[config.mk]
export PLATFORM = ihp-sg13g2
export DESIGN_NAME = opsum_glb_writer
export DESIGN_NICKNAME = d
export VERILOG_FILES = /design/src/rtl/opsum_pkg.sv /design/src/rtl/opsum_skid_fifo.sv /design/src/rtl/opsum_glb_writer.sv
export SDC_FILE = /design/constraint.sdc
export NUM_CORES = 1
export LEC_CHECK = 0
export ABC_AREA = 1
export BUFFER_PORTS_ARGS = -buffer_cell sg13g2_buf_4
export CAP_MARGIN = 20
export CORE_ASPECT_RATIO = 1.5
export CORE_MARGIN = 20
export CORE_UTILIZATION = 33
export DETAILED_ROUTE_END_ITERATION = 10
export GPL_TIMING_DRIVEN = 0
export PLACE_DENSITY = 0.51
export SLEW_MARGIN = 20
export SYNTH_ARGS = -nofsm -noshare
export SYNTH_HDL_FRONTEND = slang
export SYNTH_HIERARCHICAL = 1
export SYNTH_SLANG_ARGS = --single-unit
[constraint.sdc]
create_clock -name clk -period 5.8 [get_ports clk]
set_input_delay 0.87 -clock clk [delete_from_list [all_inputs] [get_ports clk]]
set_output_delay 0.87 -clock clk [all_outputs]
set_load 0.02 [all_outputs]
[src/rtl/opsum_pkg.sv]
// Shared opsum constants and the GLB writer state encoding.
package opsum_pkg;

  localparam int OPSUM_W       = 16;
  localparam int ROW_NUM       = 32;
  localparam int WORDS_PER_ROW = 2;

  typedef enum logic [1:0] {
    IDLE = 2'd0,
    BUSY = 2'd1,
    DONE = 2'd2
  } wr_state_e;

endpackage

[src/rtl/opsum_skid_fifo.sv]
// 2-entry FIFO between the opsum handshake and the GLB write port.
// Push and pop in the same cycle are legal at any count, including full.
module opsum_skid_fifo #(
  parameter int DATA_W = 32
) (
  input  logic              clk,
  input  logic              reset,
  input  logic              push,
  input  logic              pop,
  input  logic [DATA_W-1:0] din,
  output logic [DATA_W-1:0] dout,
  output logic              full,
  output logic              empty
);

  logic [1:0][DATA_W-1:0] mem;
  logic                   wr_ptr, rd_ptr;
  logic [1:0]             count;
  logic                   push_ok, pop_ok;

  assign full    = (count == 2'd2);
  assign empty   = (count == 2'd0);
  // When full, a same-cycle pop frees the head slot, which is exactly where wr_ptr points.
  assign push_ok = push && (!full || pop);
  assign pop_ok  = pop && !empty;
  assign dout    = mem[rd_ptr];

  // Storage, pointers and occupancy.
  always_ff @(posedge clk or posedge reset) begin
    if (reset) begin
      mem    <= '0;
      wr_ptr <= 1'b0;
      rd_ptr <= 1'b0;
      count  <= 2'd0;
    end else begin
      if (push_ok) begin
        mem[wr_ptr] <= din;
        wr_ptr      <= ~wr_ptr;
      end
      if (pop_ok) rd_ptr <= ~rd_ptr;
      count <= count + 2'(push_ok) - 2'(pop_ok);
    end
  end

endmodule

[src/rtl/opsum_glb_writer.sv]
// Drains packed opsum words from the handshake into the GLB, generating
// row-major byte addresses (two words per PE row, upper pair first).
module opsum_glb_writer
  import opsum_pkg::*;
#(
  parameter int ADDR_W = 32,
  parameter int DATA_W = 2 * OPSUM_W,
  parameter int CNT_W  = 7
) (
  input  logic              clk,
  input  logic              reset,
  input  logic              start,
  input  logic [ADDR_W-1:0] base_addr,
  input  logic [CNT_W-1:0]  word_num,
  input  logic [15:0]       row_pitch,
  input  logic              valid_op,
  output logic              ready_op,
  input  logic [DATA_W-1:0] opsum_in,
  output logic              glb_en,
  output logic [3:0]        glb_web,
  output logic [ADDR_W-1:0] glb_addr,
  output logic [DATA_W-1:0] glb_wdata,
  input  logic              glb_ready,
  output logic              busy,
  output logic              done
);

  wr_state_e         state, next_state;
  logic [CNT_W-1:0]  cfg_words;
  logic [15:0]       cfg_pitch;
  logic [CNT_W-1:0]  acc_cnt, wr_cnt;
  logic [ADDR_W-1:0] row_addr;
  logic              half;
  logic              buf_full, buf_empty;
  logic              push, pop;

  // Accept only when there is room and the tile still owes words.
  assign ready_op = (state == BUSY) && !buf_full && (acc_cnt < cfg_words);
  assign push     = valid_op && ready_op;
  assign glb_en   = !buf_empty;
  assign pop      = glb_en && glb_ready;
  assign glb_web  = glb_en ? 4'b0000 : 4'hF;
  assign glb_addr = row_addr + (half ? ADDR_W'(4) : ADDR_W'(0));

  opsum_skid_fifo #(.DATA_W(DATA_W)) u_buf (
    .clk   (clk),
    .reset (reset),
    .push  (push),
    .pop   (pop),
    .din   (opsum_in),
    .dout  (glb_wdata),
    .full  (buf_full),
    .empty (buf_empty)
  );

  // State register.
  always_ff @(posedge clk or posedge reset) begin
    if (reset) state <= IDLE;
    else       state <= next_state;
  end

  // Next-state and status outputs.
  always_comb begin
    next_state = state;
    busy       = (state != IDLE);
    done       = 1'b0;
    case (state)
      IDLE: if (start) next_state = (word_num == '0) ? DONE : BUSY;
      BUSY: if (wr_cnt == cfg_words) next_state = DONE;
      DONE: begin
        done       = 1'b1;
        next_state = IDLE;
      end
      default: next_state = IDLE;
    endcase
  end

  // Tile config latch, counters and address walk.
  always_ff @(posedge clk or posedge reset) begin
    if (reset) begin
      cfg_words <= '0;
      cfg_pitch <= '0;
      acc_cnt   <= '0;
      wr_cnt    <= '0;
      row_addr  <= '0;
      half      <= 1'b0;
    end else if (state == IDLE) begin
      if (start) begin
        cfg_words <= word_num;
        cfg_pitch <= row_pitch;
        acc_cnt   <= '0;
        wr_cnt    <= '0;
        row_addr  <= base_addr;
        half      <= 1'b0;
      end
    end else begin
      if (push) acc_cnt <= acc_cnt + 1'b1;
      if (pop) begin
        wr_cnt <= wr_cnt + 1'b1;
        half   <= ~half;
        // Lower pair written: step to the next row's first word.
        if (half) row_addr <= row_addr + {{(ADDR_W-16){1'b0}}, cfg_pitch};
      end
    end
  end

endmodule

==> out/summary.log, run 1 <==
INFO  grt            grt.total_usage=7.69%
INFO  logic_synthesis yosys_warnings=4
INFO  worst_setup_path path_max_fanout=5
INFO  final_layout   count_of_nets_after_finishing=1322
INFO  timing         pins_over_their_fanout_limit=1
INFO  hold_path      hold_path.startpoint=u_buf/mem[47]$_DFFE_PP0P_
INFO  route          detail_route.vias_per_cell=5.68
INFO  final_layout   share_of_cells_above_drive_strength_1=20.5%
INFO  power_and_ir_drop power.sequential.fraction=39.4%
INFO  worst_setup_path data_arrival_time_at_the_worst_slack_endpoint=2810ps
INFO  power_and_ir_drop power.net_switching=0.00169W
INFO  timing         fin_worst_skew=5.98ps
INFO  final_layout   area_delta_synth_final=30.5%
INFO  clock_tree     inserted_clock_buffers=49
INFO  placed_design  detailedPlacementHpwl=28600um
INFO  timing         hold_fails_final_rpt=0
INFO  clock_tree     clk_latency=370ps
INFO  hold_path      hold-path-endpoint=u_buf/mem[47]$_DFFE_PP0P_
INFO  power_and_ir_drop share_comb_of_total_power=38.6%
INFO  worst_setup_path crit_required=4930ps
INFO  route          drt_iter0_markers=275
INFO  logic_synthesis count_of_state_elements_after_synthesis=140
INFO  placed_design  placedCellCount=1179
INFO  clock_tree     cts_root_buffer=sg13g2_buf_8
INFO  route          remaining_drc_errors=0
INFO  flow_run       maxCapViolCount=0
INFO  logic_synthesis sequential_share_of_the_synthesized_area=47.9%
INFO  route          detailroute.wirelength.metal4=943um
INFO  timing         time_the_final_worst_path_needs_with_i_o_delays_and_setup=3680ps
INFO  logic_synthesis number_of_cells_produced_by_synthesis=957
INFO  grt            grt_pass1_vias=7437
INFO  route          wl_metal3=15200um
INFO  placed_design  place.port_buffers=163
INFO  route          dr.pass1.iters=4
INFO  die            floorplan.io_pins=164
INFO  timing         worst-slew-pin-transition=461ps
INFO  route          vias=7045
INFO  die            die-height=295um
INFO  power_and_ir_drop power.clock.fraction=21.9%
INFO  power_and_ir_drop swShare=31.3%
INFO  grt            grt_max_degree=17
INFO  timing         setup_viol_count_final=0
INFO  logic_synthesis synth.distinct_cells=31
INFO  grt            overflow_left_after_global_routing=0
INFO  die            die_area=0.0620mm2
INFO  timing         fin_crit_sh=63.5%
INFO  power_and_ir_drop power_per_cell_area=288mW/mm2
INFO  die            chipWidth=210um
INFO  die            fp.coreArea=0.0423mm2
INFO  route          ant_nets=0
INFO  placed_design  placement.setup.worst_slack=2490ps
INFO  die            rows=66
INFO  logic_synthesis post_synth.cell_area_avg=15.0um2
INFO  grt            antenna_found_initial=0
INFO  hold_path      worst_hold_path.num_cells=2
INFO  power_and_ir_drop internal_power=0.00369W
INFO  logic_synthesis synthTopCellsByArea=sg13g2_dfrbpq_1 48%, sg13g2_nand2_1 9.7%, sg13g2_o21ai_1 8.4%, sg13g2_mux2_1 6.0%, sg13g2_inv_1 4.9%
INFO  clock_tree     hold_buffers=0
INFO  logic_synthesis yosys.area.top_type_share=47.9%
INFO  route          wl_metal2=19100um
INFO  timing         fin_worst_hold_slack=287ps
INFO  timing         finalSetupTns=0ps
INFO  placed_design  gpl.final_weighted_congestion=0.573
INFO  hold_path      type_of_the_most_critical_hold_path=reg2reg
INFO  worst_setup_path critical_path.reg2reg.startpoint=row_addr[0]$_DFFE_PP0P_
INFO  logic_synthesis netlist.top_cell.by_area=sg13g2_dfrbpq_1
INFO  clock_tree     post_cts.resized_instances=0
INFO  final_layout   fin_area=0.0187mm2
INFO  power_and_ir_drop ir_worst_vdd=0.0112V
INFO  logic_synthesis most_common_flop_cell_mapped_by_yosys=sg13g2_dfrbpq_1
INFO  clock_tree     cts_setup_buffers=0
INFO  worst_setup_path reg_to_reg_setup_timing_slack=3360ps
INFO  outcome        violations=fanout limit
INFO  power_and_ir_drop leakagePower=1580nW
INFO  grt            grt_first_pass_wirelength=53100um
INFO  worst_setup_path worst-setup-path-type=reg2out
INFO  outcome        status=complete, but fails checks
INFO  timing         relSlewSlack=81.6%
INFO  timing         final_max_slew_viol_count=0
INFO  timing         unrepaired_setup_endpoints_after_global_routing=false
INFO  die            tap_cells=0
INFO  clock_tree     clk_pin_slew_worst_paths=30ps
INFO  worst_setup_path worst_setup_path_end_kind=output pin
INFO  clock_tree     cts-htree-levels=5
INFO  logic_synthesis synth_net_count=1049
INFO  placed_design  placed_cell_area=0.0171mm2
INFO  clock_tree     tritoncts=built
INFO  final_layout   n_antenna_cell=0
INFO  worst_setup_path setup.worst_path.start_class=register
INFO  clock_tree     cts_max_path_buffers=3
INFO  clock_tree     clkSinkCount=140
INFO  timing         max_freq=272MHz
INFO  logic_synthesis synth.cell_area=0.0143mm2
INFO  timing         post-route-worst-setup-slack=2120ps
INFO  die            starting_utilization_of_the_core_area=33.8%
INFO  route          sum_of_routed_wire_length_over_all_layers=35300um
INFO  worst_setup_path r2r_end=row_addr[29]$_DFFE_PP0P_
INFO  final_layout   final_cell_count_no_fill=1240
INFO  worst_setup_path worst-r2r-cell-count=22
INFO  route          routed_len_inst=28.4um
[area by class of cell]
type	count	area [um2]
buffer	45	475
clock buffer	49	1500
clock inverter	12	65.3
fill	2694	23600
inverter	130	711
multi-input combinational	642	6260
sequential	140	6860
timing repair buffer	222	2790
[power by group through the flow]
| stage | Combinational [W] | Clock (W) | Sequential [W] |
|---|---|---|---|
| 3_5_place_dp | 0.00211 | 0 | 0.00213 |
| 6_report | 0.00208 | 0.00118 | 0.00212 |
| 5_1_grt | 0.00231 | 0.00124 | 0.00216 |
| 4_1_cts | 0.00212 | 0.00120 | 0.00213 |
| 2_1_floorplan | 0.00133 | 0 | 0.00208 |
| 3_3_place_gp | 0.00205 | 0 | 0.00214 |
[registers in the layout (all words and copies together) (netlist names)]
register,count
state,2
cfg_words,7
u_buf/rd_ptr,1
half,1
wr_cnt,7
u_buf/mem,64
acc_cnt,7
u_buf/count,2
u_buf/wr_ptr,1
cfg_pitch,16
row_addr,32
[worst max-delay path by stage]
stage          depth (start not counted)  slack, ps      endpoint                     from
4_1_cts                               24       2060  glb_addr[30]  row_addr[2]$_DFFE_PP0P_
2_1_floorplan                         23       2940  glb_addr[30]  row_addr[2]$_DFFE_PP0P_
3_5_place_dp                          24       2490  glb_addr[30]  row_addr[2]$_DFFE_PP0P_
6_report                              24       2120  glb_addr[30]  row_addr[2]$_DFFE_PP0P_
3_3_place_gp                          24       2470  glb_addr[30]  row_addr[2]$_DFFE_PP0P_
5_1_grt                               24       1830  glb_addr[30]  row_addr[2]$_DFFE_PP0P_
[cells by family (layout without fill, tap and decap cells)]
group                  Yosys count  in the layout  share of synthesized area (%)
AO/OA/AOI/OAI                  197            197                           13.1
XOR/XNOR                        51             51                           5.17
buffers and inverters          175            458                           8.29
flip-flops                     140            140                           47.9
multiplexers                    47             47                           5.96
AND/OR/NAND/NOR                347            347                           19.6
[metal layers]
layer | global-route usage (%) | part of all wire, % | vias to the layer above
Metal5 | 0 | 0 | -
Metal2 | 20.0 | 54 | 3187
Metal1 | - | - | 3773
Metal4 | 0.160 | 2.7 | 0
Metal3 | 11.7 | 43 | 85
[per-stage QoR]
stage | util (%) | total power, W
CTS | 44.2 | 0.00544
detailed placement | 40.5 | 0.00424
global route | 44.2 | 0.00571
floorplan | - | 0.00341
finish | 44.2 | 0.00538
global placement | 39.4 | 0.00419
[cells in the mapped netlist, drive strengths merged (14+ instances only)]
| cell type | count |
|---|---|
| buf | 45 |
| nor2 | 55 |
| o21ai | 132 |
| mux2 | 47 |
| xnor2 | 40 |
| dfrbpq | 140 |
| nand2 | 203 |
| nand3 | 30 |
| a21oi | 40 |
| inv | 130 |
| nand2b | 20 |
| a21o | 14 |
[critical path, stage by stage, from the launching register on]
cell	delay (ps)
sg13g2_dfrbpq_1	240
sg13g2_nand2_2	100
sg13g2_nor2_2	90
sg13g2_nand2_2	90
sg13g2_nor2_2	100
sg13g2_nand2_2	80
sg13g2_nor2_2	90
sg13g2_nand2_2	80
sg13g2_nor2_2	90
sg13g2_nand2_2	80
sg13g2_nor2_2	80
sg13g2_nand2_2	70
sg13g2_nor2_2	80
sg13g2_nand2_2	70
sg13g2_nor2b_2	80
sg13g2_nand2_2	70
sg13g2_nor2_2	120
sg13g2_nand2b_2	100
sg13g2_nor2_2	140
sg13g2_nand2_2	100
sg13g2_nor2_2	100
sg13g2_nand2_2	80
sg13g2_nor2_2	60
sg13g2_xnor2_1	90
sg13g2_buf_4	120
[cell usage in the layout (no fill, tap or decap), types with 10 or more instances in the layout]
| cell type | Yosys | layout |
|---|---|---|
| sg13g2_nand2b_1 | 19 | 19 |
| sg13g2_buf_8 | 7 | 40 |
| sg13g2_dfrbpq_1 | 140 | 140 |
| sg13g2_nand2_1 | 192 | 192 |
| sg13g2_nor2_1 | 45 | 45 |
| sg13g2_buf_4 | 3 | 166 |
| sg13g2_a21oi_1 | 40 | 40 |
| sg13g2_nand3_1 | 30 | 30 |
| sg13g2_xor2_1 | 11 | 11 |
| sg13g2_o21ai_1 | 132 | 132 |
| sg13g2_xnor2_1 | 40 | 40 |
| sg13g2_inv_1 | 128 | 140 |
| sg13g2_buf_1 | 28 | 87 |
| sg13g2_nor2_2 | 10 | 10 |
| sg13g2_nand2_2 | 11 | 11 |
| sg13g2_mux2_1 | 47 | 47 |
| sg13g2_buf_16 | 0 | 16 |
| sg13g2_a21o_1 | 14 | 14 |
(Power assumes the default switching activity.)
==> run 2, diff against run 1 <==
--- a/config.mk
+++ b/config.mk
@@ -5,7 +5,7 @@
 export SDC_FILE = /design/constraint.sdc
 export NUM_CORES = 1
 export LEC_CHECK = 0
-export ABC_AREA = 1
+export ABC_AREA = 0
 export BUFFER_PORTS_ARGS = -buffer_cell sg13g2_buf_4
 export CAP_MARGIN = 20
 export CORE_ASPECT_RATIO = 1.5
==> constraint.sdc (replaced) <==
create_clock -name clk -period 3.49 [get_ports clk]
set_input_delay 0.5235 -clock clk [delete_from_list [all_inputs] [get_ports clk]]
set_output_delay 0.5235 -clock clk [all_outputs]
set_load 0.02 [all_outputs]
==> out/summary.log, run 2 <==
INFO  outcome        status=complete, but fails checks
INFO  outcome        violations=fanout limit
INFO  clock_tree     inserted_clock_buffers=49
INFO  grt            overflow_left_after_global_routing=0
INFO  clock_tree     cts_max_path_buffers=3
INFO  route          drt_iter0_markers=331
INFO  route          detail_route.vias_per_cell=6.16
INFO  final_layout   mostFrequentLayoutCells=164 x sg13g2_buf_4, 140 x sg13g2_dfrbpq_1, 120 x sg13g2_mux2_1, 98 x sg13g2_buf_1, 71 x sg13g2_nor2_1
INFO  final_layout   count_of_nets_after_finishing=1196
INFO  route          vias=6863
INFO  timing         time_the_final_worst_path_needs_with_i_o_delays_and_setup=3310ps
INFO  clock_tree     tritoncts=built
INFO  grt            antenna_found_initial=0
INFO  logic_synthesis synthTopCellsByArea=sg13g2_dfrbpq_1 46%, sg13g2_mux2_1 15%, sg13g2_o21ai_1 4.2%, sg13g2_xnor2_1 4.2%, sg13g2_nor2_1 3.5%
INFO  logic_synthesis yosysMostFrequentCell=sg13g2_dfrbpq_1
INFO  placed_design  placedCellCount=1050
INFO  final_layout   final_core_util=43.9%
INFO  logic_synthesis post_synth.cell_area_avg=17.8um2
INFO  timing         fin_worst_hold_slack=281ps
INFO  final_layout   num-fill-cells=2636
INFO  final_layout   max_ffs_per_register=64
INFO  die            die_area=0.0638mm2
INFO  timing         max_freq=302MHz
INFO  logic_synthesis sequential_share_of_the_synthesized_area=46.3%
INFO  placed_design  place.port_buffers=162
INFO  route          detailroute.wirelength.metal4=814um
INFO  route          sum_of_routed_wire_length_over_all_layers=36700um
INFO  worst_setup_path data_arrival_time_at_the_worst_slack_endpoint=2790ps
INFO  logic_synthesis synth.cell_area=0.0148mm2
INFO  die            chipWidth=213um
INFO  timing         finalSetupTns=0ps
INFO  timing         hold_fails_final_rpt=0
INFO  timing         fin_crit_sh=94.9%
INFO  final_layout   final_common_cell=sg13g2_buf_4
INFO  logic_synthesis netlist.top_cell.by_area=sg13g2_dfrbpq_1
INFO  worst_setup_path worst-setup-path-type=reg2out
INFO  clock_tree     clkSinkCount=140
INFO  die            rows=67
INFO  timing         unrepaired_setup_endpoints_after_global_routing=false
INFO  logic_synthesis synth_top_cells_by_count=140 x sg13g2_dfrbpq_1, 120 x sg13g2_mux2_1, 71 x sg13g2_nor2_1, 69 x sg13g2_o21ai_1, 48 x sg13g2_nand2_1
INFO  worst_setup_path path_max_fanout=8
INFO  grt            grt.total_usage=7.75%
INFO  logic_synthesis yosys_warnings=4
INFO  worst_setup_path crit_required=2970ps
INFO  final_layout   final_cell_count_no_fill=1114
INFO  final_layout   top_register=u_buf/mem
INFO  clock_tree     cts_root_buffer=sg13g2_buf_8
INFO  logic_synthesis number_of_cells_produced_by_synthesis=831
INFO  final_layout   n_antenna_cell=0
INFO  die            die-height=299um
INFO  logic_synthesis yosys.area.top_type_share=46.3%
INFO  grt            grt_pass1_vias=7263
INFO  route          wl_metal3=16500um
INFO  timing         fin_worst_skew=7.20ps
INFO  timing         pins_over_their_fanout_limit=1
INFO  logic_synthesis count_of_state_elements_after_synthesis=140
INFO  final_layout   sequential_cell_area=0.00686mm2
INFO  route          dr.pass1.iters=4
INFO  die            fp.coreArea=0.0436mm2
INFO  clock_tree     cts-htree-levels=5
INFO  timing         final_max_slew_viol_count=0
INFO  grt            grt_max_degree=17
INFO  clock_tree     clk_pin_slew_worst_paths=30ps
INFO  worst_setup_path worst_setup_path_end_kind=output pin
INFO  die            tap_cells=0
INFO  power_and_ir_drop leakagePower=1670nW
INFO  timing         relSlewSlack=82.7%
INFO  power_and_ir_drop power_per_cell_area=490mW/mm2
INFO  final_layout   top_regs=u_buf/mem x64, row_addr x32, cfg_pitch x16
INFO  final_layout   share_of_cells_above_drive_strength_1=22.8%
INFO  route          routed_len_inst=33.0um
INFO  power_and_ir_drop ir_worst_vdd=0.00960V
INFO  logic_synthesis synth_net_count=923
INFO  logic_synthesis synth.distinct_cells=35
INFO  flow_run       maxCapViolCount=0
INFO  die            starting_utilization_of_the_core_area=33.9%
INFO  final_layout   multi_input_gate_area=0.00682mm2
INFO  grt            grt_first_pass_wirelength=54600um
INFO  logic_synthesis most_common_flop_cell_mapped_by_yosys=sg13g2_dfrbpq_1
INFO  timing         setup_viol_count_final=0
INFO  final_layout   area_delta_synth_final=29.4%
INFO  placed_design  gpl.final_weighted_congestion=0.529
INFO  hold_path      type_of_the_most_critical_hold_path=reg2reg
INFO  timing         worst-slew-pin-transition=434ps
INFO  die            floorplan.io_pins=164
INFO  worst_setup_path setup.worst_path.start_class=register
INFO  clock_tree     clk_latency=370ps
INFO  power_and_ir_drop finalPower=0.00939W
INFO  route          ant_nets=0
INFO  route          remaining_drc_errors=0
INFO  placed_design  detailedPlacementHpwl=29100um
INFO  route          wl_metal2=19400um
## run 2: cell count changes in the layout (fill, tap and decap cells not counted), moves of 9 or more
| cell | before | now |
|---|---|---|
| sg13g2_xor2_1 | 11 | 22 |
| sg13g2_nor2_1 | 45 | 71 |
| sg13g2_and2_1 | 2 | 17 |
| sg13g2_inv_1 | 140 | 53 |
| sg13g2_nand2_2 | 11 | 0 |
| sg13g2_nand2_1 | 192 | 48 |
| sg13g2_a22oi_1 | 8 | 25 |
| sg13g2_buf_2 | 7 | 16 |
| sg13g2_a221oi_1 | 3 | 13 |
| sg13g2_mux2_1 | 47 | 120 |
| sg13g2_o21ai_1 | 132 | 69 |
| sg13g2_buf_1 | 87 | 98 |
| sg13g2_a21oi_1 | 40 | 27 |
## run 2: routing by layer
layer,up-vias,part of all wire (%),global-route usage (%)
Metal5,-,0,0
Metal2,3207,53,19.6
Metal4,0,2.2,0.0902
Metal1,3533,-,-
Metal3,123,45,12.1
## run 2: where the power goes
part	switching (W)	internal, W	total [W]
Sequential	0.000298	0.00320	0.00349
Clock	0.000607	0.00137	0.00198
Combinational	0.00199	0.00192	0.00392
## run 2: per-stage QoR
stage               cell area, um2  worst slack [ps]
floorplan                    14800              1060
global placement             17200               608
detailed placement           17600               412
CTS                          19100              7.52
global route                 19200              26.3
finish                       19200               177
## run 2: logic make-up after synthesis
| family | after synthesis | synth area share (%) |
|---|---|---|
| simple gates | 249 | 14.7 |
| xor+xnor | 65 | 6.37 |
| compound gates | 142 | 9.68 |
| mux | 124 | 15.2 |
| buf+inv | 111 | 7.64 |
| flops | 140 | 46.3 |
## run 2: path summary, 6_finish.rpt
check | end | cells past startpoint | slack, ps | startpoint
hold / removal | acc_cnt[6]$_DFFE_PP0P_ | 2 | 280 | acc_cnt[6]$_DFFE_PP0P_
max in group asynchronous | u_buf/mem[17]$_DFFE_PP0P_ | 5 | 2270 | reset
setup reg to reg | row_addr[28]$_DFFE_PP0P_ | 13 | 990 | u_buf/count[1]$_DFF_PP0_
setup / recovery | glb_addr[31] | 17 | 180 | row_addr[2]$_DFFE_PP0P_
hold reg to reg | acc_cnt[6]$_DFFE_PP0P_ | 2 | 280 | acc_cnt[6]$_DFFE_PP0P_
min in group asynchronous | u_buf/mem[59]$_DFFE_PP0P_ | 3 | 560 | reset
## run 2: worst max-delay path: stages, from the launching register on
cell and delay (ps):
sg13g2_dfrbpq_1 190, sg13g2_buf_8 80, sg13g2_buf_2 110, sg13g2_and4_1 180
sg13g2_buf_8 80, sg13g2_nand4_1 80, sg13g2_buf_2 110, sg13g2_nor2_2 110
sg13g2_and4_2 230, sg13g2_nand3_1 170, sg13g2_nor2_2 110, sg13g2_and2_2 130
sg13g2_buf_8 80, sg13g2_nand4_1 130, sg13g2_buf_4 130, sg13g2_nor2_1 70
sg13g2_xor2_1 220, sg13g2_buf_4 170
## run 2: repair_timing
| action | CTS | global route |
|---|---|---|
| setup buffers | 0 | 3 |
| setup endpoints to repair | 3 | 6 |
| hold buffers | 0 | 0 |
| pin swaps | 2 | 0 |
| gates resized for setup | 0 | 1 |
## run 2: cell type report
cell class                 count  share of cell area (%)
sequential                   140                    35.8
multi-input combinational    580                    35.6
timing repair buffer         222                    14.6
clock buffer                  49                    7.85
buffer                        70                    4.73
inverter                      41                    1.16
clock inverter                12                   0.341
==> run 3, diff against run 2 <==
--- a/config.mk
+++ b/config.mk
@@ -14,6 +14,7 @@
 export DETAILED_ROUTE_END_ITERATION = 10
 export GPL_TIMING_DRIVEN = 0
 export PLACE_DENSITY = 0.51
+export SETUP_SLACK_MARGIN = 0.2
 export SLEW_MARGIN = 20
 export SYNTH_ARGS = -nofsm -noshare
 export SYNTH_HDL_FRONTEND = slang
==> out/summary.log, run 3 (synthesis gave the netlist of run 2 again) <==
INFO  worst_setup_path setup.worst_path.start_class=register
INFO  route          ant_nets=0
INFO  die            rows=67
INFO  final_layout   final_cell_count_no_fill=1119
INFO  route          drt_iter0_markers=336
INFO  route          detail_route.vias_per_cell=6.10
INFO  worst_setup_path reg_to_reg_setup_timing_slack=990ps
INFO  clock_tree     inserted_clock_buffers=49
INFO  clock_tree     tritoncts=built
INFO  route          remaining_drc_errors=0
INFO  final_layout   final_common_cell=sg13g2_buf_4
INFO  route          routed_len_inst=32.9um
INFO  placed_design  gpl.final_weighted_congestion=0.529
INFO  grt            grt_pass1_vias=7276
INFO  outcome        status=complete, but fails checks
INFO  worst_setup_path worstPathBufferInverterCount=9
INFO  route          sum_of_routed_wire_length_over_all_layers=36800um
INFO  grt            antenna_found_initial=0
INFO  final_layout   area_delta_synth_final=29.8%
INFO  clock_tree     clk_latency=370ps
INFO  clock_tree     cts-htree-levels=5
INFO  grt            grt.total_usage=7.76%
INFO  hold_path      type_of_the_most_critical_hold_path=reg2reg
INFO  final_layout   n_antenna_cell=0
INFO  worst_setup_path worst-r2r-cell-count=13
INFO  timing         hold_fails_final_rpt=0
INFO  final_layout   top_regs=u_buf/mem x64, row_addr x32, cfg_pitch x16
INFO  timing         pins_over_their_fanout_limit=1
INFO  power_and_ir_drop leakagePower=1670nW
INFO  timing         max_freq=322MHz
INFO  die            die-height=299um
INFO  final_layout   top_register=u_buf/mem
INFO  die            tap_cells=0
INFO  worst_setup_path cpMaxStageDelayCell=sg13g2_dfrbpq_1
INFO  final_layout   max_ffs_per_register=64
INFO  hold_path      worst_hold_path.num_cells=2
INFO  die            fp.coreArea=0.0436mm2
INFO  worst_setup_path cp_cell_sequence=buf_8 -> buf_4 -> and4_1 -> buf_8 -> nand4_1 -> buf_2 -> nor2_2 -> and4_2 -> nand3_1 -> buf_4 -> nor2_2 -> and2_2 -> buf_8 -> nand4_1 -> buf_4 -> buf_1 -> nor2_1 -> xnor2_1 -> buf_4
INFO  grt            overflow_left_after_global_routing=0
INFO  die            floorplan.io_pins=164
INFO  worst_setup_path cp_common_cell=sg13g2_buf_4
INFO  final_layout   mostFrequentLayoutCells=166 x sg13g2_buf_4, 140 x sg13g2_dfrbpq_1, 120 x sg13g2_mux2_1, 102 x sg13g2_buf_1, 71 x sg13g2_nor2_1
INFO  timing         fin_worst_hold_slack=281ps
INFO  power_and_ir_drop power_per_cell_area=488mW/mm2
INFO  final_layout   share_of_cells_above_drive_strength_1=22.8%
INFO  timing         worst-slew-pin-transition=442ps
INFO  placed_design  placedCellCount=1050
INFO  worst_setup_path critical_path.reg2reg.startpoint=u_buf/count[1]$_DFF_PP0_
INFO  worst_setup_path worst-setup-path-type=reg2out
INFO  final_layout   count_of_nets_after_finishing=1201
INFO  worst_setup_path worst_setup_path_end_kind=output pin
INFO  placed_design  detailedPlacementHpwl=29100um
INFO  clock_tree     clk_pin_slew_worst_paths=30ps
INFO  die            die_area=0.0638mm2
INFO  grt            grt_max_degree=17
INFO  power_and_ir_drop ir_worst_vdd=0.00959V
INFO  timing         unrepaired_setup_endpoints_after_global_routing=false
INFO  timing         fin_crit_sh=88.9%
INFO  route          vias=6822
INFO  clock_tree     cts_root_buffer=sg13g2_buf_8
INFO  timing         fin_worst_skew=7.63ps
INFO  worst_setup_path path_max_fanout=8
INFO  hold_path      hold-path-endpoint=acc_cnt[6]$_DFFE_PP0P_
INFO  clock_tree     cts_max_path_buffers=3
INFO  worst_setup_path r2r_end=row_addr[28]$_DFFE_PP0P_
INFO  flow_run       maxCapViolCount=0
INFO  worst_setup_path critPathTopFamily=simple AND/OR/NAND/NOR gates
INFO  timing         final_max_slew_viol_count=0
INFO  power_and_ir_drop finalPower=0.00939W
INFO  timing         relSlewSlack=82.4%
INFO  timing         setup_viol_count_final=0
INFO  timing         finalSetupTns=0ps
INFO  clock_tree     clkSinkCount=140
INFO  placed_design  place.port_buffers=162
INFO  hold_path      hold_path.startpoint=acc_cnt[6]$_DFFE_PP0P_
INFO  outcome        violations=fanout limit
INFO  worst_setup_path crit_required=2970ps
INFO  worst_setup_path data_arrival_time_at_the_worst_slack_endpoint=2580ps
INFO  route          dr.pass1.iters=4
INFO  die            chipWidth=213um
INFO  timing         time_the_final_worst_path_needs_with_i_o_delays_and_setup=3100ps
INFO  worst_setup_path critical_path.max_stage_delay=190ps
INFO  die            starting_utilization_of_the_core_area=33.9%
INFO  grt            grt_first_pass_wirelength=54700um
-- run 3: changes by cell type in the layout (fill, tap and decap cells not counted), sizes merged --
cell / previous run / this run
buf: 341 / 346
-- run 3: worst register-to-register path: cells and delay by family (launching register included) --
family	cells	stage delay (ps)
compound gates	1	140
buf+inv	6	1060
flops	1	250
simple gates	6	910
-- run 3: where the power goes --
part / switching [W] / internal [W] / total (W)
logic: 0.00199 / 0.00193 / 0.00392
clock network: 0.000606 / 0.00137 / 0.00198
registers: 0.000298 / 0.00320 / 0.00349
-- run 3: repair_timing --
action	4_1_cts	5_1_grt
pin swaps	3	4
hold buffers	0	0
cloned	0	0
endpoints found under the setup margin	6	6
setup buffers	3	5
gates resized for setup	1	1
-- run 3: per-stage QoR --
stage	area, um2	util, %	worst slack (ps)
after global placement	17200	39.3	608
after global routing	19200	44.0	202
after floorplan	14800	-	1060
final	19200	44.0	388
after CTS	19200	43.9	241
after detailed placement	17600	40.3	412
-- run 3: routing by layer --
metal   wire length (um)  part of all wire, %  vias to the layer above  global-route usage, %
Metal1                 -                    -                     3543                      -
Metal3             16500                   45                      114                   12.1
Metal4              1320                  3.6                        2                 0.0902
Metal2             18900                   51                     3163                   19.6
Metal5                 2               0.0054                        -                      0
-- run 3: how the worst max path moves through the flow --
| stage | from | end | slack (ps) | cells past startpoint |
|---|---|---|---|---|
| 5_1_grt | row_addr[2]$_DFFE_PP0P_ | glb_addr[31] | 200 | 18 |
| 2_1_floorplan | row_addr[4]$_DFFE_PP0P_ | glb_addr[27] | 1060 | 14 |
| 4_1_cts | row_addr[2]$_DFFE_PP0P_ | glb_addr[31] | 240 | 18 |
| 3_3_place_gp | row_addr[4]$_DFFE_PP0P_ | glb_addr[31] | 610 | 15 |
| 6_report | row_addr[2]$_DFFE_PP0P_ | glb_addr[26] | 390 | 19 |
| 3_5_place_dp | row_addr[2]$_DFFE_PP0P_ | glb_addr[31] | 410 | 16 |
-- run 3: layout make-up --
cell class	count	area (um2)
Sequential cell	140	6860
Buffer	70	907
Multi-Input combinational cell	580	6820
Inverter	41	223
Timing Repair Buffer	227	2840
Fill cell	2630	24400
Clock inverter	12	65.3
Clock buffer	49	1500
